## config.mk

```make
export PLATFORM = asap7
export DESIGN_NAME = uart_tx_controller_flat
export DESIGN_NICKNAME = d
export VERILOG_FILES = /design/src/rtl/uart_tx_controller_if.sv /design/src/rtl/uart_tx_controller.sv /design/src/flat_wrapper.sv
export SDC_FILE = /design/constraint.sdc
export NUM_CORES = 1
export LEC_CHECK = 0
export ABC_AREA = 1
export BUFFER_PORTS_ARGS = -buffer_cell BUFx2_ASAP7_75t_R
export CAP_MARGIN = 20
export CELL_PAD_IN_SITES_DETAIL_PLACEMENT = 0
export CELL_PAD_IN_SITES_GLOBAL_PLACEMENT = 1
export CORE_ASPECT_RATIO = 0.5
export CORE_MARGIN = 1.5
export CORE_UTILIZATION = 35
export CORNER = BC
export CTS_CLUSTER_SIZE = 12
export DETAILED_ROUTE_END_ITERATION = 8
export GPL_TIMING_DRIVEN = 0
export PLACE_DENSITY_LB_ADDON = 0.15
export SLEW_MARGIN = 0
export SYNTH_ARGS = -nofsm -noshare
export SYNTH_HDL_FRONTEND = slang
export SYNTH_SLANG_ARGS = --single-unit
```

## constraint.sdc

```tcl
# times in ps, capacitances in fF
create_clock -name BCLK -period 160 [get_ports BCLK]
set_clock_uncertainty 10 [all_clocks]
set_input_delay 16 -clock BCLK [delete_from_list [all_inputs] [get_ports BCLK]]
set_output_delay 16 -clock BCLK [all_outputs]
set_load 1 [all_outputs]
```

## src/rtl/uart_tx_controller_if.sv

```systemverilog
// Host/shift-register side bundle of the UART transmit controller.
// Latency: none; plain wires grouped for connection.
// Backpressure: none here; thr_full and ovr_err carry the flow status.
//
// Ports (modport slave = controller view):
//   wr_en, wr_data   host byte write strobe and data
//   ovr_clr          clears the sticky overrun flag
//   tsr_busy         shift register frame-in-progress
//   ts_load, ts_data load pulse and byte to the shift register
//   ts_shift         bit-time shift pulse to the shift register
//   thr_full, thre, temt, ovr_err  line-status outputs
interface uart_tx_controller_if;
    logic       wr_en;
    logic [7:0] wr_data;
    logic       ovr_clr;
    logic       tsr_busy;
    logic       ts_load;
    logic       ts_shift;
    logic [7:0] ts_data;
    logic       thr_full;
    logic       thre;
    logic       temt;
    logic       ovr_err;

    modport master (
        output wr_en, wr_data, ovr_clr, tsr_busy,
        input  ts_load, ts_shift, ts_data, thr_full, thre, temt, ovr_err
    );

    modport slave (
        input  wr_en, wr_data, ovr_clr, tsr_busy,
        output ts_load, ts_shift, ts_data, thr_full, thre, temt, ovr_err
    );
endinterface

```

## src/rtl/uart_tx_controller.sv

```systemverilog
// UART TX holding buffer + bit-timing sequencer feeding the transmit shift register.
// Latency: write in IDLE at t -> ts_load at t+1, first ts_shift at t+3; frame period 10*OVERSAMPLE+2.
// Backpressure: thr_full when buffer full; a write while full (no same-cycle pop) is dropped and sets ovr_err.
//
// Ports:
//   BCLK        clock, all logic on posedge
//   RST         synchronous active-high reset
//   bus (slave) wr_en/wr_data/ovr_clr/tsr_busy in; ts_load/ts_shift/ts_data/thr_full/thre/temt/ovr_err out
// Build option: define UART_TX_FIFO_EN for a FIFO_DEPTH-deep buffer (16550 mode);
//   left undefined the buffer is a single holding register (16450 mode).
module uart_tx_controller #(
    parameter int OVERSAMPLE = 16,
    parameter int FIFO_DEPTH = 16
) (
    input logic                 BCLK,
    input logic                 RST,
    uart_tx_controller_if.slave bus
);

`ifdef UART_TX_FIFO_EN
    localparam int DEPTH = FIFO_DEPTH;
`else
    localparam int DEPTH = 1;
`endif
    localparam int PTR_W = (DEPTH > 1) ? $clog2(DEPTH) : 1;
    // Storage is sized to the full pointer range so every pointer value indexes a real entry.
    localparam int MEM_N = 1 << PTR_W;
    localparam int CNT_W = $clog2(DEPTH) + 1;
    localparam int DIV_W = $clog2(OVERSAMPLE);
    localparam logic [DIV_W-1:0] DIV_MAX = DIV_W'(OVERSAMPLE - 1);
    localparam logic [CNT_W-1:0] CNT_FULL = CNT_W'(DEPTH);

    typedef enum logic [1:0] {
        IDLE  = 2'd0,
        LOAD  = 2'd1,
        WAIT  = 2'd2,
        SHIFT = 2'd3
    } state_t;

    state_t           state;
    logic [DIV_W-1:0] div;
    logic [7:0]       mem [MEM_N];
    logic [PTR_W-1:0] rd_ptr;
    logic [PTR_W-1:0] wr_ptr;
    logic [CNT_W-1:0] count;
    logic             ovr;

    logic pop;
    logic full;
    logic push;
    logic drop;

    // The head is popped in the same cycle it is presented with ts_load.
    assign pop  = (state == LOAD);
    assign full = (count == CNT_FULL);
    // A write to a full buffer still lands if the head leaves that same cycle.
    assign push = bus.wr_en && (!full || pop);
    assign drop = bus.wr_en && full && !pop;

    function automatic logic [PTR_W-1:0] ptr_inc(input logic [PTR_W-1:0] p);
        if (p == PTR_W'(DEPTH - 1))
            return '0;
        else
            return p + 1'b1;
    endfunction

    // Buffer bookkeeping and sticky overrun flag.
    always_ff @(posedge BCLK) begin
        if (RST) begin
            rd_ptr <= '0;
            wr_ptr <= '0;
            count  <= '0;
            ovr    <= 1'b0;
        end else begin
            if (push)
                wr_ptr <= ptr_inc(wr_ptr);
            if (pop)
                rd_ptr <= ptr_inc(rd_ptr);
            if (push && !pop)
                count <= count + 1'b1;
            else if (pop && !push)
                count <= count - 1'b1;
            // A drop in the same cycle as a clear must leave the flag set.
            if (drop)
                ovr <= 1'b1;
            else if (bus.ovr_clr)
                ovr <= 1'b0;
        end
    end

    // Data storage needs no reset; occupancy is tracked by count.
    always_ff @(posedge BCLK) begin
        if (push)
            mem[wr_ptr] <= bus.wr_data;
    end

    // Sequencer. Frame length belongs to the shift register: we keep pacing
    // bit times until it drops tsr_busy, and only leave SHIFT at the end of a
    // full bit period so the stop bit is never cut short.
    always_ff @(posedge BCLK) begin
        if (RST) begin
            state <= IDLE;
            div   <= '0;
        end else begin
            case (state)
                IDLE: begin
                    if (count != '0)
                        state <= LOAD;
                end
                LOAD: begin
                    state <= WAIT;
                end
                WAIT: begin
                    div   <= '0;
                    state <= SHIFT;
                end
                SHIFT: begin
                    if (div == DIV_MAX) begin
                        div <= '0;
                        if (!bus.tsr_busy)
                            state <= (count != '0) ? LOAD : IDLE;
                    end else begin
                        div <= div + 1'b1;
                    end
                end
                default: begin
                    state <= IDLE;
                    div   <= '0;
                end
            endcase
        end
    end

    assign bus.ts_load  = (state == LOAD);
    assign bus.ts_shift = (state == SHIFT) && (div == '0) && bus.tsr_busy;
    assign bus.ts_data  = mem[rd_ptr];
    assign bus.thr_full = full;
    assign bus.thre     = (count == '0);
    assign bus.temt     = (count == '0) && (state == IDLE);
    assign bus.ovr_err  = ovr;

endmodule

```

## src/flat_wrapper.sv

```systemverilog
// flat-port wrapper written by rule: the top's interface ports become plain ports
module uart_tx_controller_flat 
#(
    parameter int OVERSAMPLE = 16,
    parameter int FIFO_DEPTH = 16
)
  (BCLK, RST, bus_wr_en, bus_wr_data, bus_ovr_clr, bus_tsr_busy, bus_ts_load, bus_ts_shift, bus_ts_data, bus_thr_full, bus_thre, bus_temt, bus_ovr_err);
  uart_tx_controller_if bus_i ();
  input logic BCLK;
  input logic RST;
  input wire logic [$bits(bus_i.wr_en)-1:0] bus_wr_en;
  input wire logic [$bits(bus_i.wr_data)-1:0] bus_wr_data;
  input wire logic [$bits(bus_i.ovr_clr)-1:0] bus_ovr_clr;
  input wire logic [$bits(bus_i.tsr_busy)-1:0] bus_tsr_busy;
  output wire logic [$bits(bus_i.ts_load)-1:0] bus_ts_load;
  output wire logic [$bits(bus_i.ts_shift)-1:0] bus_ts_shift;
  output wire logic [$bits(bus_i.ts_data)-1:0] bus_ts_data;
  output wire logic [$bits(bus_i.thr_full)-1:0] bus_thr_full;
  output wire logic [$bits(bus_i.thre)-1:0] bus_thre;
  output wire logic [$bits(bus_i.temt)-1:0] bus_temt;
  output wire logic [$bits(bus_i.ovr_err)-1:0] bus_ovr_err;
  assign bus_i.wr_en = bus_wr_en;
  assign bus_i.wr_data = bus_wr_data;
  assign bus_i.ovr_clr = bus_ovr_clr;
  assign bus_i.tsr_busy = bus_tsr_busy;
  assign bus_ts_load = bus_i.ts_load;
  assign bus_ts_shift = bus_i.ts_shift;
  assign bus_ts_data = bus_i.ts_data;
  assign bus_thr_full = bus_i.thr_full;
  assign bus_thre = bus_i.thre;
  assign bus_temt = bus_i.temt;
  assign bus_ovr_err = bus_i.ovr_err;
  uart_tx_controller #(.OVERSAMPLE(OVERSAMPLE), .FIFO_DEPTH(FIFO_DEPTH)) u_core (.BCLK(BCLK), .RST(RST), .bus(bus_i));
endmodule
```

## asap7_excerpts/config.mk

```make
# From asap7/config.mk (excerpt)
# The design's config.mk overrides what is set with ?=.
export DONT_USE_CELLS          = *x1p*_ASAP7* *xp*_ASAP7*
export DONT_USE_CELLS          += SDF* ICG*
export MIN_ROUTING_LAYER       ?= M2
export MIN_CLK_ROUTING_LAYER   ?= M4
export MAX_ROUTING_LAYER       ?= M7
```

## asap7_excerpts/tech.lef

```lef
# From asap7/lef/asap7_tech_1x_201209.lef (excerpt)
LAYER M2
  TYPE ROUTING ;
  DIRECTION HORIZONTAL ;
  WIDTH 0.018 ;
  PITCH 0.045 0.036 ;
END M2
LAYER M3
  TYPE ROUTING ;
  DIRECTION VERTICAL ;
  PITCH 0.036 ;
  WIDTH 0.018 ;
END M3
LAYER M4
  TYPE ROUTING ;
  DIRECTION HORIZONTAL ;
  PITCH 0.048 ;
  WIDTH 0.024 ;
END M4
LAYER M5
  TYPE ROUTING ;
  DIRECTION VERTICAL ;
  PITCH 0.048 ;
  WIDTH 0.024 ;
END M5
LAYER M6
  TYPE ROUTING ;
  DIRECTION HORIZONTAL ;
  PITCH 0.064 ;
  WIDTH 0.032 ;
END M6
LAYER M7
  TYPE ROUTING ;
  DIRECTION VERTICAL ;
  PITCH 0.064 ;
  WIDTH 0.032 ;
  TYPE ROUTING ;
  DIRECTION VERTICAL ;
END M7
# From asap7/lef/asap7sc7p5t_28_R_1x_220121a.lef (excerpt)
SITE asap7sc7p5t
  CLASS CORE ;
  SIZE 0.054 BY 0.270 ;
END asap7sc7p5t
```

## asap7_excerpts/setRC.tcl

```tcl
# From asap7/setRC.tcl (excerpt)
# Resistance in kohm and capacitance in fF, per um of wire. Final timing uses extracted values instead.
set_layer_rc -layer M2 -resistance 4.62311E-02 -capacitance 1.84542E-01
set_layer_rc -layer M3 -resistance 3.63251E-02 -capacitance 1.53955E-01
set_layer_rc -layer M4 -resistance 2.03083E-02 -capacitance 1.89434E-01
set_layer_rc -layer M5 -resistance 1.93005E-02 -capacitance 1.71593E-01
set_layer_rc -layer M6 -resistance 1.18619E-02 -capacitance 1.76146E-01
set_layer_rc -layer M7 -resistance 1.25311E-02 -capacitance 1.47030E-01
set_wire_rc -signal -resistance 3.23151E-02 -capacitance 1.73323E-01
set_wire_rc -clock -resistance 5.13971E-02 -capacitance 1.44549E-01
```

## asap7_excerpts/cells.lib

```liberty
/* Parts of the Liberty data used for synthesis and timing (excerpt, values as in the source).
   Cells: for some kinds of gate, the type with the most total area after synthesis of the first
   run. It also covers part of the worst setup path after layout of the first run. Delay tables are
   given for some arcs of that path, cut to the rows and columns near its slews and loads. Units and
   nominal conditions, the same in each file, are given once. Everything else is left out. */
/* asap7/lib/NLDM/asap7sc7p5t_INVBUF_RVT_FF_nldm_220122.lib.gz */
library (asap7sc7p5t_INVBUF_RVT_FF_nldm_211120) {
  delay_model : table_lookup;
  capacitive_load_unit (1,ff);
  leakage_power_unit : "1pW";
  time_unit : "1ps";
  voltage_unit : "1V";
  nom_temperature : 0;
  nom_voltage : 0.77;
  operating_conditions (PVT_0P77V_0C) {
    process : 1;
    temperature : 0;
    voltage : 0.77;
  }
  lu_table_template (delay_template_7x7_x1) {
    variable_1 : input_net_transition;
    variable_2 : total_output_net_capacitance;
  }
  cell (BUFx3_ASAP7_75t_R) {
    area : 0.08748;
    pin (Y) {
      direction : output;
      function : "A";
      timing () {
        related_pin : "A";
        timing_sense : positive_unate;
        timing_type : combinational;
        cell_fall (delay_template_7x7_x1) {
          index_1 ("5, 10");
          index_2 ("1.44, 2.88, 5.76");
          values ( \
            "12.1753, 13.7857, 16.5021", \
            "13.7892, 15.4008, 18.1104" \
          );
        }
      }
    }
    pin (A) {
      direction : input;
      capacitance : 0.693513;
    }
  }
  cell (BUFx6f_ASAP7_75t_R) {
    area : 0.1458;
    pin (Y) {
      direction : output;
      function : "A";
      timing () {
        related_pin : "A";
        timing_sense : positive_unate;
        timing_type : combinational;
        cell_fall (delay_template_7x7_x1) {
          index_1 ("20, 40, 80");
          index_2 ("2.88, 5.76");
          values ( \
            "16.4406, 18.0847", \
            "20.8547, 22.59", \
            "27.0463, 28.9333" \
          );
        }
      }
    }
    pin (A) {
      direction : input;
      capacitance : 1.33316;
    }
  }
  cell (INVx6_ASAP7_75t_R) {
    area : 0.11664;
    pin (Y) {
      direction : output;
      function : "!A";
      timing () {
        related_pin : "A";
        timing_sense : negative_unate;
        timing_type : combinational;
        cell_rise (delay_template_7x7_x1) {
          index_1 ("5, 10, 20");
          index_2 ("5.76, 11.52");
          values ( \
            "5.78069, 8.4546", \
            "7.34842, 10.0956", \
            "9.58456, 13.2167" \
          );
        }
      }
    }
    pin (A) {
      direction : input;
      capacitance : 3.86653;
    }
  }
}
/* asap7/lib/NLDM/asap7sc7p5t_OA_RVT_FF_nldm_211120.lib.gz */
library (asap7sc7p5t_OA_RVT_FF_nldm_211120) {
  cell (OAI21x1_ASAP7_75t_R) {
    area : 0.11664;
    leakage_power () {
      value : 91.5746;
    }
    pin (Y) {
      direction : output;
      function : "(!A1 * !A2) + (!B)";
    }
    pin (A1) {
      direction : input;
      capacitance : 1.23921;
    }
    pin (A2) {
      direction : input;
      capacitance : 1.07892;
    }
    pin (B) {
      direction : input;
      capacitance : 1.37889;
    }
  }
}
/* asap7/lib/NLDM/asap7sc7p5t_SIMPLE_RVT_FF_nldm_211120.lib.gz */
library (asap7sc7p5t_SIMPLE_RVT_FF_nldm_250407) {
  lu_table_template (delay_template_7x7) {
    variable_1 : input_net_transition;
    variable_2 : total_output_net_capacitance;
  }
  cell (NAND3x1_ASAP7_75t_R) {
    area : 0.16038;
    cell_leakage_power : 109.163;
    leakage_power () {
      value : 109.163;
    }
    pin (Y) {
      direction : output;
      function : "(!A) + (!B) + (!C)";
    }
    pin (A) {
      direction : input;
      capacitance : 1.42068;
    }
    pin (B) {
      direction : input;
      capacitance : 1.38196;
    }
    pin (C) {
      direction : input;
      capacitance : 1.33341;
    }
  }
  cell (NOR2x2_ASAP7_75t_R) {
    area : 0.1458;
    pin (Y) {
      direction : output;
      function : "(!A * !B)";
      timing () {
        related_pin : "B";
        timing_sense : negative_unate;
        timing_type : combinational;
        cell_fall (delay_template_7x7) {
          index_1 ("5, 10");
          index_2 ("1.44, 2.88");
          values ( \
            "5.86813, 7.70801", \
            "7.20706, 9.18673" \
          );
        }
      }
    }
    pin (A) {
      direction : input;
      capacitance : 2.10831;
    }
    pin (B) {
      direction : input;
      capacitance : 2.22658;
    }
  }
}
/* asap7/lib/NLDM/asap7sc7p5t_SEQ_RVT_FF_nldm_220123.lib */
library (asap7sc7p5t_SEQ_RVT_FF_nldm_220123) {
  lu_table_template (delay_template_7x7) {
    variable_1 : input_net_transition;
    variable_2 : total_output_net_capacitance;
  }
  cell (DFFHQNx1_ASAP7_75t_R) {
    area : 0.2916;
    leakage_power () {
      value : 150.698;
    }
    pin (QN) {
      direction : output;
      function : "IQN";
    }
    pin (CLK) {
      direction : input;
      capacitance : 0.52201;
    }
    pin (D) {
      direction : input;
      capacitance : 0.62135;
    }
    ff (IQN,IQNN) {
      clocked_on : "CLK";
      next_state : "!D";
    }
  }
  cell (DFFHQNx2_ASAP7_75t_R) {
    area : 0.30618;
    pin (QN) {
      direction : output;
      function : "IQN";
      timing () {
        related_pin : "CLK";
        timing_sense : non_unate;
        timing_type : rising_edge;
        cell_fall (delay_template_7x7) {
          index_1 ("20, 40, 80");
          index_2 ("2.88, 5.76, 11.52");
          values ( \
            "48.2708, 54.794, 64.5851", \
            "52.2227, 58.7419, 68.5314", \
            "57.3981, 63.9267, 73.7042" \
          );
        }
      }
    }
    pin (CLK) {
      direction : input;
      capacitance : 0.521959;
    }
    pin (D) {
      direction : input;
      capacitance : 0.621553;
    }
    ff (IQN,IQNN) {
      clocked_on : "CLK";
      next_state : "!D";
    }
  }
}
```

Use of the excerpt's cells after synthesis of the first run
- instances and area (cell ; number ; area (um^2)):
    DFFHQNx1 ; 16 ; 4.666
    NAND3x1 ; 9 ; 1.443
    OAI21x1 ; 10 ; 1.166
    NOR2x2 ; 2 ; 0.292
    BUFx6f ; 1 ; 0.146
    types not in the excerpt (15) ; 55 ; 4.461
    all cells ; 93 ; 12.174

Slew, load and delay along the final worst setup path of the first run
With extracted wires. A load is pins plus wire; the timer also models wire resistance, so a delay can differ from the table's value at that load.
- path kind: register to output
- clock arrival at the launching flip-flop: 32.3 ps
- arc by arc (cell ; timing arc ; edge in and out ; wire delay to the input (ps) ; slew at the input (ps) ; load (fF) ; cell delay (ps) ; arrival at the output (ps)):
    DFFHQNx2 ; CLK to QN ; rise to fall ; 0.0 ; 21.5 ; 5.77 ; 54.9 ; 87.2
    BUFx6f ; A to Y ; fall to fall ; 0.5 ; 29.1 ; 4.06 ; 19.0 ; 106.7
    INVx6 ; A to Y ; fall to rise ; 0.4 ; 7.9 ; 5.08 ; 6.2 ; 113.3
    NOR2x2 ; B to Y ; rise to fall ; 0.4 ; 7.8 ; 1.53 ; 6.7 ; 120.4
    BUFx3 ; A to Y ; fall to fall ; 0.1 ; 8.9 ; 1.27 ; 13.2 ; 133.7
- arrival: 133.9 ps
- required time: 134.0 ps
- slack: 0.1 ps

==> results.yml, run 1 <==
synthesis:
  syn_inst: 93
  synthTopCellsByArea: "DFFHQNx1 (38%), NAND3x1 (12%), OAI21x1 (9.6%)"
  synth_seq_cells: 16
  yosys.area.top_type: "DFFHQNx1"
  synth_cell_types: 20
  seq_area_frac_synth_pct: 38.3
  synth_top_cell_area_share_pct: 38.3
  synth_warnings: 2
  synth_area_per_cell_sq_um: 0.131
  syn_nets: 106
  syn_area_sq_um: 12.2
finish:
  syn_to_final_growth_pct: 44.8
  nNetsFinal: 164
  final_cell_mix: "BUFx2 (43), INVx1 (16), DFFHQNx1 (15)"
  instances_no_fill: 180
  drive_above_1_share_pct: 52.0
  final_common_cell: "BUFx2"
  utilization_pct: 52.3
  diodes: 0
place:
  hpwlAfterDp_um: 168
  pre_cts_slack_ps: 3.29
  globalplace.congestion: 0.485
  port_buffers: 25
  place_inst: 148
power_and_ir_drop:
  p_switching_w: 0.000163
  pwr-share-comb_pct: 39.0
  seqPwrFrac_pct: 42.4
  power.share.clock_pct: 18.7
  p_int_w: 0.000325
  finalPower_w: 0.000488
  leakage_nw: 10.9
  swShare_pct: 33.4
  vdd_drop_max_uv: 5630
  p_per_area_nw_per_um2: 27700
detailed_routing:
  dr_total_vias: 933
  wl_m2_um: 94
  first_pass_iters: 2
  wl_m4_um: 18
  antenna_left: 0
  drc: 0
  m3WireLength_um: 107
  drt-initial-drc-count: 5
  wl_per_cell_um: 1.32
  via_per_inst: 5.18
  routed_wl_um: 237
clock_tree:
  htree_levels: 1
  root_buffer: "BUFx2"
  cts_tree: "done"
  clkLatencyLatePin_ps: 32
  numCtsBuffers: 3
  clkSinkCount: 16
  clk_pin_slew_ps: 22
  cts_buffer_depth: 2
timing:
  rsz0062_at_grt: "true"
  finalHoldViolations: 0
  layout_min_cycle_time_ps: 160
  worst_pin_slew_ps: 46.8
  fin_ws_ps: 0.131
  setup-violations-final: 0
  maxSlewViolCount: 0
  fin_crit_sh_pct: 99.9
  max_freq_mhz: 6260
  relSlewSlack_pct: 85.4
grt:
  grt_max_degree: 11
  grt_pass1_wl_um: 394
  grt_usage_pct: 3.85
  grt_pass1_vias: 938
  grt_overflow: 0
critical_path:
  reg2reg_from: "u_core.state[1]"
  reg2reg_slack_ps: 5
  r2r_cells: 6
  r2r-end: "u_core.mem[0][5]"
  startpoint_type: "flop"
  cp-startpoint: "u_core.state[1]"
  worstPathArrival_ps: 134
  crit_end: "bus_ts_load"
  cp_max_fo: 4
  cp-end-kind: "output port"
  path_class: "reg -> out"
  required_ps: 134
die:
  io_pins: 27
  dieWidth_um: 11.3
  fp.dieArea_sq_um: 81.3
  die_y_um: 7.17
  core-area_sq_um: 33.7
  row_count: 15
  start_util_pct: 36.1
flow_run:
  drv_cap: 0
run_status:
  outcome: "finished, final reports clean"
worst_hold_path:
  min_path_type: "in -> reg"
## worst min-delay path by stage
stage / start / end / slack (ps) / cells after the start
after global placement: RST / u_core.div[3] / 25 / 3
final: bus_wr_data[1] / u_core.mem[0][1] / 0.6 / 4
after detailed placement: RST / u_core.div[3] / 25 / 3
after floorplan: RST / u_core.div[3] / 11 / 2
after CTS: bus_wr_data[4] / u_core.mem[0][4] / 0.008 / 4
after global routing: bus_wr_data[1] / u_core.mem[0][1] / 0.7 / 4
## synthesized netlist by cell type (all sizes together)
| master | count |
|---|---|
| INV | 19 |
| OAI21 | 10 |
| AO21 | 1 |
| NOR2 | 11 |
| NAND3 | 9 |
| BUF | 3 |
| AOI21 | 4 |
| OA21 | 7 |
| AND2 | 5 |
| AND3 | 1 |
| AND4 | 1 |
| DFFHQN | 16 |
| NOR3 | 1 |
| NAND2 | 5 |
## routing by layer
layer	share of wire (%)	global-route usage [%]	up-vias
M7	0	0	-
M6	0	0	0
M5	6.8	2.04	0
M4	7.6	2.12	17
M3	45	7.35	36
M2	40	7.42	475
M1	-	-	405
## flip-flops by register name, summed over array words and instances (netlist names)
signal,flops
u_core.mem,8
u_core.div,4
u_core.state,2
u_core.bus.ovr_err,1
u_core.bus.thr_full,1
## cell type report
type	count	area, sq um
multi-input cells	55	6.30
fillers	210	16.1
inverters	19	0.933
well taps	30	0.875
clock buffers	4	0.335
flip-flops and latches	16	4.68
repair buffers	53	4.11
plain buffers	3	0.394
## critical path: stages, from the launching register on
cell	delay (ps)
DFFHQNx2	55
BUFx6f	19
INVx6	6
NOR2x2	7
BUFx3	13
## logic make-up (layout without fill, tap and decap cells)
group,Yosys count,after routing,synth area share (%)
buffers and inverters,22,79,10.4
AOI/OAI and AO/OA,22,22,20.0
and+or+nand+nor,33,33,31.3
DFF,16,16,38.3
## power by group through the flow
stage | clock network, W | logic, W | registers [W]
global route | 0.0000972 | 0.000199 | 0.000209
floorplan | 0 | 0.000108 | 0.000212
finish | 0.0000911 | 0.000190 | 0.000207
detailed placement | 0 | 0.000152 | 0.000213
CTS | 0.0000930 | 0.000187 | 0.000207
global placement | 0 | 0.000152 | 0.000214
## metrics by stage
stage / TNS [ps] / cell area, sq um / hold WS, ps
after floorplan: 0 / 12.2 / 10.9
after global placement: 0 / 14.9 / 24.6
after detailed placement: 0 / 14.9 / 24.8
after CTS: -0.930 / 17.3 / 0.00835
after global routing: -8.90 / 17.6 / 0.653
final: 0 / 17.6 / 0.588
## timing repair
item / CTS / global route
hold buffers: 15 / 2
endpoints found under the hold margin: 10 / 2
pin swaps: 1 / 2
setup buffers: 10 / 0
setup endpoints to repair: 3 / 4
gates resized for setup: 7 / 2
gates cloned: 0 / 1
No activity file was read; power rests on OpenSTA's default activity.
==> run 2: changes to the inputs <==
--- a/config.mk
+++ b/config.mk
@@ -5,14 +5,12 @@
 export SDC_FILE = /design/constraint.sdc
 export NUM_CORES = 1
 export LEC_CHECK = 0
-export ABC_AREA = 1
 export BUFFER_PORTS_ARGS = -buffer_cell BUFx2_ASAP7_75t_R
 export CAP_MARGIN = 20
 export CELL_PAD_IN_SITES_DETAIL_PLACEMENT = 0
 export CELL_PAD_IN_SITES_GLOBAL_PLACEMENT = 1
-export CORE_ASPECT_RATIO = 0.5
 export CORE_MARGIN = 1.5
-export CORE_UTILIZATION = 35
+export CORE_UTILIZATION = 34
 export CORNER = BC
 export CTS_CLUSTER_SIZE = 12
 export DETAILED_ROUTE_END_ITERATION = 8
==> run 2 against run 1 <==
  * The run now ends with negative setup slack unresolved
  * Register-to-register slack lost 8 ps
  * Sequential power decreased by 9.7%
  * Power decreased by 13%
  * Routed wire length shrank 0.84%
  * Critical path depth rose by 1
  * Via count decreased by 4.4%
  * Utilization rose by 1.1 points
  * Design area fell by 9.0%
==> results.yml, run 2 <==
detailed_routing:
  antenna_left: 0
  first_pass_iters: 3
  routed_wl_um: 235
  via_per_inst: 5.13
  wl_m2_um: 94
  m3WireLength_um: 99
  drc: 0
  top_layer: "M5"
  wl_m4_um: 20
  drt-initial-drc-count: 8
  dr_total_vias: 892
  wl_per_cell_um: 1.35
finish:
  fin_area_sq_um: 16.0
  largest-register: "u_core.mem"
  diodes: 0
  utilization_pct: 53.4
  drive_above_1_share_pct: 53.0
  final_common_cell: "BUFx2"
  reg_top3: "u_core.mem: 8 flops, u_core.div: 4 flops, u_core.state: 2 flops"
  nNetsFinal: 148
  syn_to_final_growth_pct: 50.7
  largest_reg_flops: 8
  final_cell_mix: "BUFx2 (43), DFFHQNx1 (16), INVx1 (13)"
place:
  port_buffers: 26
  globalplace.congestion: 0.485
  hpwlAfterDp_um: 167
  pre_cts_slack_ps: -2.19
  place_area_sq_um: 13.7
timing:
  rsz0062_at_grt: "true"
  layout_min_cycle_time_ps: 182
  max_freq_mhz: 5490
  maxSlewViolCount: 0
  worst_pin_slew_ps: 35.8
  hold_slack_ps: 3.85
  setup-violations-final: 8
  relSlewSlack_pct: 88.8
  finalHoldViolations: 0
  fin_crit_sh_pct: 114
  fin_ws_ps: -22.2
critical_path:
  path_class: "reg -> out"
  path_cells: "BUFx6f, INVx5, AND3x1, AND5x1, BUFx3"
  path_buf_inv: 3
  cp_max_fo: 2
  slowest_stage: "DFFHQNx1"
  cp-end-kind: "output port"
  required_ps: 134
  worstPathArrival_ps: 156
  slowest_delay_ps: 40
  cp_top_family: "simple AND/OR/NAND/NOR gates"
  startpoint_type: "flop"
clock_tree:
  cts_tree: "done"
  root_buffer: "BUFx2"
  numCtsBuffers: 3
  clkLatencyLatePin_ps: 32
  clk_pin_slew_ps: 22
  clkSinkCount: 16
  htree_levels: 1
  cts_buffer_depth: 2
grt:
  grt_usage_pct: 3.94
  grt_overflow: 0
  grt_pass1_wl_um: 385
  grt_max_degree: 11
  grt_pass1_vias: 879
power_and_ir_drop:
  p_per_area_nw_per_um2: 26600
  leakage_nw: 10.1
  vdd_drop_max_uv: 10400
worst_hold_path:
  min_path_type: "in -> reg"
synthesis:
  synth_area_per_cell_sq_um: 0.127
  synth_warnings: 2
  syn_area_sq_um: 10.6
  synthTopCellsByArea: "DFFHQNx1 (44%), AND3x1 (8.2%), AO21x1 (8.2%)"
  yosys.area.top_type: "DFFHQNx1"
  synth_seq_cells: 16
  synthArstFlopShare_pct: 0
  seq_area_frac_synth_pct: 43.8
  yosysMostFrequentCell: "DFFHQNx1"
  synth_top_cell_area_share_pct: 43.8
  synthFlopType: "DFFHQNx1"
  synth_cell_types: 24
  synth_common_cells: "DFFHQNx1 (16), INVx1 (13), AND3x1 (10), AO21x1 (10)"
  syn_inst: 84
  syn_nets: 97
die:
  start_util_pct: 35.4
  io_pins: 27
  row_count: 20
  dieWidth_um: 8.60
  die_y_um: 8.60
  core-area_sq_um: 30.0
  fp.dieArea_sq_um: 73.9
run_status:
  outcome: "complete, but fails checks"
  violations: "negative setup slack"
flow_run:
  drv_cap: 0
## run 2: cell types whose count changed after synthesis, moves of 3 or more
cell	delta
AND3x1	+9
AO21x1	+9
INVx1	-3
NAND3x1	-9
NOR2x1	-5
OA211x2	+3
OA21x2	-4
OAI21x1	-9
## run 2: kinds of logic after synthesis
family | count (synthesis) | share of synthesized area (%)
simple gates | 26 | 22.7
xor+xnor | 1 | 1.51
buf+inv | 20 | 11.8
flops | 16 | 43.8
compound gates | 21 | 20.1
## run 2: per-stage QoR
stage	TNS [ps]	power [W]	cells
after global routing	-77.1	0.000441	174
after CTS	-42.6	0.000420	172
after detailed placement	-2.19	0.000312	150
after global placement	-1.88	0.000312	150
final	-37.6	0.000427	174
after floorplan	0	0.000273	84
## run 2: area by class of cell
class	count	area, sq um
Multi-Input combinational cell	48	4.86
Tap cell	40	1.17
Inverter	15	0.787
Timing Repair Buffer	46	3.57
Buffer	5	0.656
Clock buffer	4	0.335
Sequential cell	16	4.67
Fill cell	171	14.0
## run 2: path summary, 6_finish.rpt
kind                         start            endpoint  slack [ps]  cells after the start
setup / recovery   u_core.state[0]        bus_ts_shift         -22                      5
hold / removal                 RST       u_core.div[2]           4                      4
setup reg to reg   u_core.state[0]  u_core.bus.ovr_err          -3                      7
hold reg to reg   u_core.mem[0][7]    u_core.mem[0][7]          35                      2
## run 2: what timing repair did
| action | 4_1_cts | 5_1_grt |
|---|---|---|
| hold buffers | 14 | 0 |
| setup buffers | 4 | 1 |
| endpoints found under the setup margin | 1 | 12 |
| pin swaps | 2 | 2 |
| resized for setup | 9 | 7 |
| gates cloned | 0 | 1 |
| hold endpoints to repair | 12 | 0 |
## run 2: layer usage
| metal | global-route usage (%) | vias to the layer above |
|---|---|---|
| M1 | - | 379 |
| M2 | 7.96 | 437 |
| M3 | 6.98 | 52 |
| M4 | 1.95 | 24 |
| M5 | 2.58 | 0 |
| M6 | 0 | 0 |
| M7 | 0 | - |
## run 2: worst reg2reg max path, stage delays in order, from the launching register on
cell      delay, ps
DFFHQNx1         41
BUFx6f           15
INVx5             5
BUFx3            15
AO21x2           26
BUFx6f           17
OAI22x1          10
AND2x2           16
## run 2: power by group
group	internal [W]	switching (W)	leakage, nW	total (W)
registers	0.000180	0.00000792	2.54	0.000187
clock network	0.0000404	0.0000505	0.217	0.0000909
logic	0.0000836	0.0000645	7.32	0.000148
total	0.000304	0.000123	10.1	0.000427
==> run 3: changes to the inputs <==
--- a/config.mk
+++ b/config.mk
@@ -10,12 +10,13 @@
 export CELL_PAD_IN_SITES_DETAIL_PLACEMENT = 0
 export CELL_PAD_IN_SITES_GLOBAL_PLACEMENT = 1
 export CORE_MARGIN = 1.5
-export CORE_UTILIZATION = 34
+export CORE_UTILIZATION = 35
 export CORNER = BC
+export CTS_BUF_LIST = BUFx2_ASAP7_75t_R BUFx4_ASAP7_75t_R BUFx8_ASAP7_75t_R
 export CTS_CLUSTER_SIZE = 12
 export DETAILED_ROUTE_END_ITERATION = 8
 export GPL_TIMING_DRIVEN = 0
-export PLACE_DENSITY_LB_ADDON = 0.15
+export PLACE_DENSITY_LB_ADDON = 0.1
 export SLEW_MARGIN = 0
 export SYNTH_ARGS = -nofsm -noshare
 export SYNTH_HDL_FRONTEND = slang
==> run 3 against run 2 <==
  * The run still ends with negative setup slack unresolved
  * Setup slack gained 0.83 ps
  * Utilization grew 4.2 points
  * Clock power grew 12%
  * Combinational power is essentially flat
  * Critical endpoint unchanged
==> results.yml, run 3 (synthesis gave the netlist of run 2 again) <==
run_status:
  outcome: "complete, but fails checks"
  violations: "negative setup slack"
finish:
  fin_area_sq_um: 16.1
  final_cell_mix: "BUFx2 (43), DFFHQNx1 (16), INVx1 (13)"
  n_fill_cell: 157
  utilization_pct: 57.6
  nNetsFinal: 149
  drive_above_1_share_pct: 53.3
  final_common_cell: "BUFx2"
  largest-register: "u_core.mem"
  largest_reg_flops: 8
  diodes: 0
  reg_top3: "u_core.mem: 8 flops, u_core.div: 4 flops, u_core.state: 2 flops"
  syn_to_final_growth_pct: 51.5
place:
  port_buffers: 26
  hpwlAfterDp_um: 160
  place_area_sq_um: 13.6
  globalplace.congestion: 0.526
timing:
  fin_ws_ps: -21.4
  maxSlewViolCount: 0
  finalHoldViolations: 0
  rsz0062_at_grt: "true"
  worst_pin_slew_ps: 36.9
  max_freq_mhz: 5510
  fin_crit_sh_pct: 113
  relSlewSlack_pct: 88.5
  setup-tns-final_ps: -59.1
  setup-violations-final: 9
  hold_slack_ps: 3.01
  layout_min_cycle_time_ps: 181
clock_tree:
  cts_tree: "done"
  clkSinkCount: 16
  cts_buffer_depth: 2
  htree_levels: 1
  numCtsBuffers: 3
  root_buffer: "BUFx2"
  clkLatencyLatePin_ps: 32
  clk_pin_slew_ps: 21
critical_path:
  cp_max_fo: 2
  r2r-end: "u_core.bus.ovr_err"
  startpoint_type: "flop"
  cp-startpoint: "u_core.state[1]"
  reg2reg_from: "u_core.state[0]"
  path_class: "reg -> out"
  r2r_cells: 8
  crit_end: "bus_ts_shift"
  required_ps: 134
  reg2reg_slack_ps: -8
  cp-end-kind: "output port"
  worstPathArrival_ps: 155
die:
  start_util_pct: 38.0
  dieWidth_um: 8.51
  io_pins: 27
  fp.dieArea_sq_um: 72.5
  row_count: 19
  core-area_sq_um: 28.0
  die_y_um: 8.51
power_and_ir_drop:
  leakage_nw: 10.2
  power.share.clock_pct: 23.3
  vdd_drop_max_uv: 11200
  pwr-share-comb_pct: 34.1
  p_int_w: 0.000319
  p_per_area_nw_per_um2: 27300
  seqPwrFrac_pct: 42.6
  swShare_pct: 27.6
  finalPower_w: 0.000440
  p_switching_w: 0.000121
grt:
  grt_usage_pct: 4.03
  grt_pass1_vias: 862
  grt_pass1_wl_um: 359
  grt_overflow: 0
  grt_max_degree: 11
detailed_routing:
  dr_total_vias: 882
  via_per_inst: 5.10
  first_pass_iters: 2
  drc: 0
  antenna_left: 0
  wl_per_cell_um: 1.29
  routed_wl_um: 223
  drt-initial-drc-count: 45
worst_hold_path:
  min_path_type: "in -> reg"
flow_run:
  drv_cap: 0
[run 3: cell count changes in the layout (fill, tap and decap cells not counted), sizes merged]
cell and change:
BUF +1
[run 3: layout make-up]
type | instances | area, sq um | area share, %
Multi-Input combinational cell | 48 | 4.86 | 30.1
Sequential cell | 16 | 4.67 | 28.9
Timing Repair Buffer | 47 | 3.66 | 22.7
Tap cell | 38 | 1.11 | 6.87
Inverter | 15 | 0.787 | 4.88
Buffer | 5 | 0.656 | 4.07
Clock buffer | 4 | 0.394 | 2.44
[run 3: power by group through the flow]
| stage | sequential (W) | combinational (W) | clock (W) |
|---|---|---|---|
| after global routing | 0.000188 | 0.000158 | 0.000110 |
| final | 0.000187 | 0.000150 | 0.000102 |
| after detailed placement | 0.000193 | 0.000119 | 0 |
| after CTS | 0.000187 | 0.000139 | 0.000105 |
| after global placement | 0.000193 | 0.000119 | 0 |
| after floorplan | 0.000193 | 0.0000804 | 0 |
[run 3: through the flow]
stage          instances  worst slack (ps)
2_1_floorplan         84              6.59
3_3_place_gp         148             -1.73
3_5_place_dp         148             -1.61
5_1_grt              173             -25.0
4_1_cts              170             -22.2
6_report             173             -21.4
[run 3: worst min path at each step]
stage          from              end  slack [ps]  cells past startpoint
6_report        RST    u_core.div[2]           3                      4
5_1_grt         RST  u_core.state[0]           3                      4
4_1_cts         RST    u_core.div[2]           3                      4
3_5_place_dp    RST  u_core.state[0]          18                      2
3_3_place_gp    RST  u_core.state[0]          17                      2
2_1_floorplan   RST  u_core.state[0]         0.7                      1
[run 3: worst max-delay path: stages, from the launching register on]
cell and delay [ps]:
DFFHQNx1 40, BUFx6f 17, INVx6 5, AND3x1 18, AND5x1 29, BUFx3 14
[run 3: per-layer routing]
metal | up-vias | wire length (um) | GRT usage (%)
M1 | 381 | - | -
M2 | 434 | 99 | 8.70
M3 | 51 | 87 | 7.12
M4 | 16 | 20 | 2.11
M5 | 0 | 16 | 1.97
M6 | 0 | 0 | 0
M7 | - | 0 | 0
[run 3: timing repair]
action                                 4_1_cts  5_1_grt
endpoints found under the hold margin       12        0
setup buffers                                4        3
gates resized for setup                      8        8
setup endpoints to repair                    1       12
pin swaps                                    2        5
hold buffers                                14        0
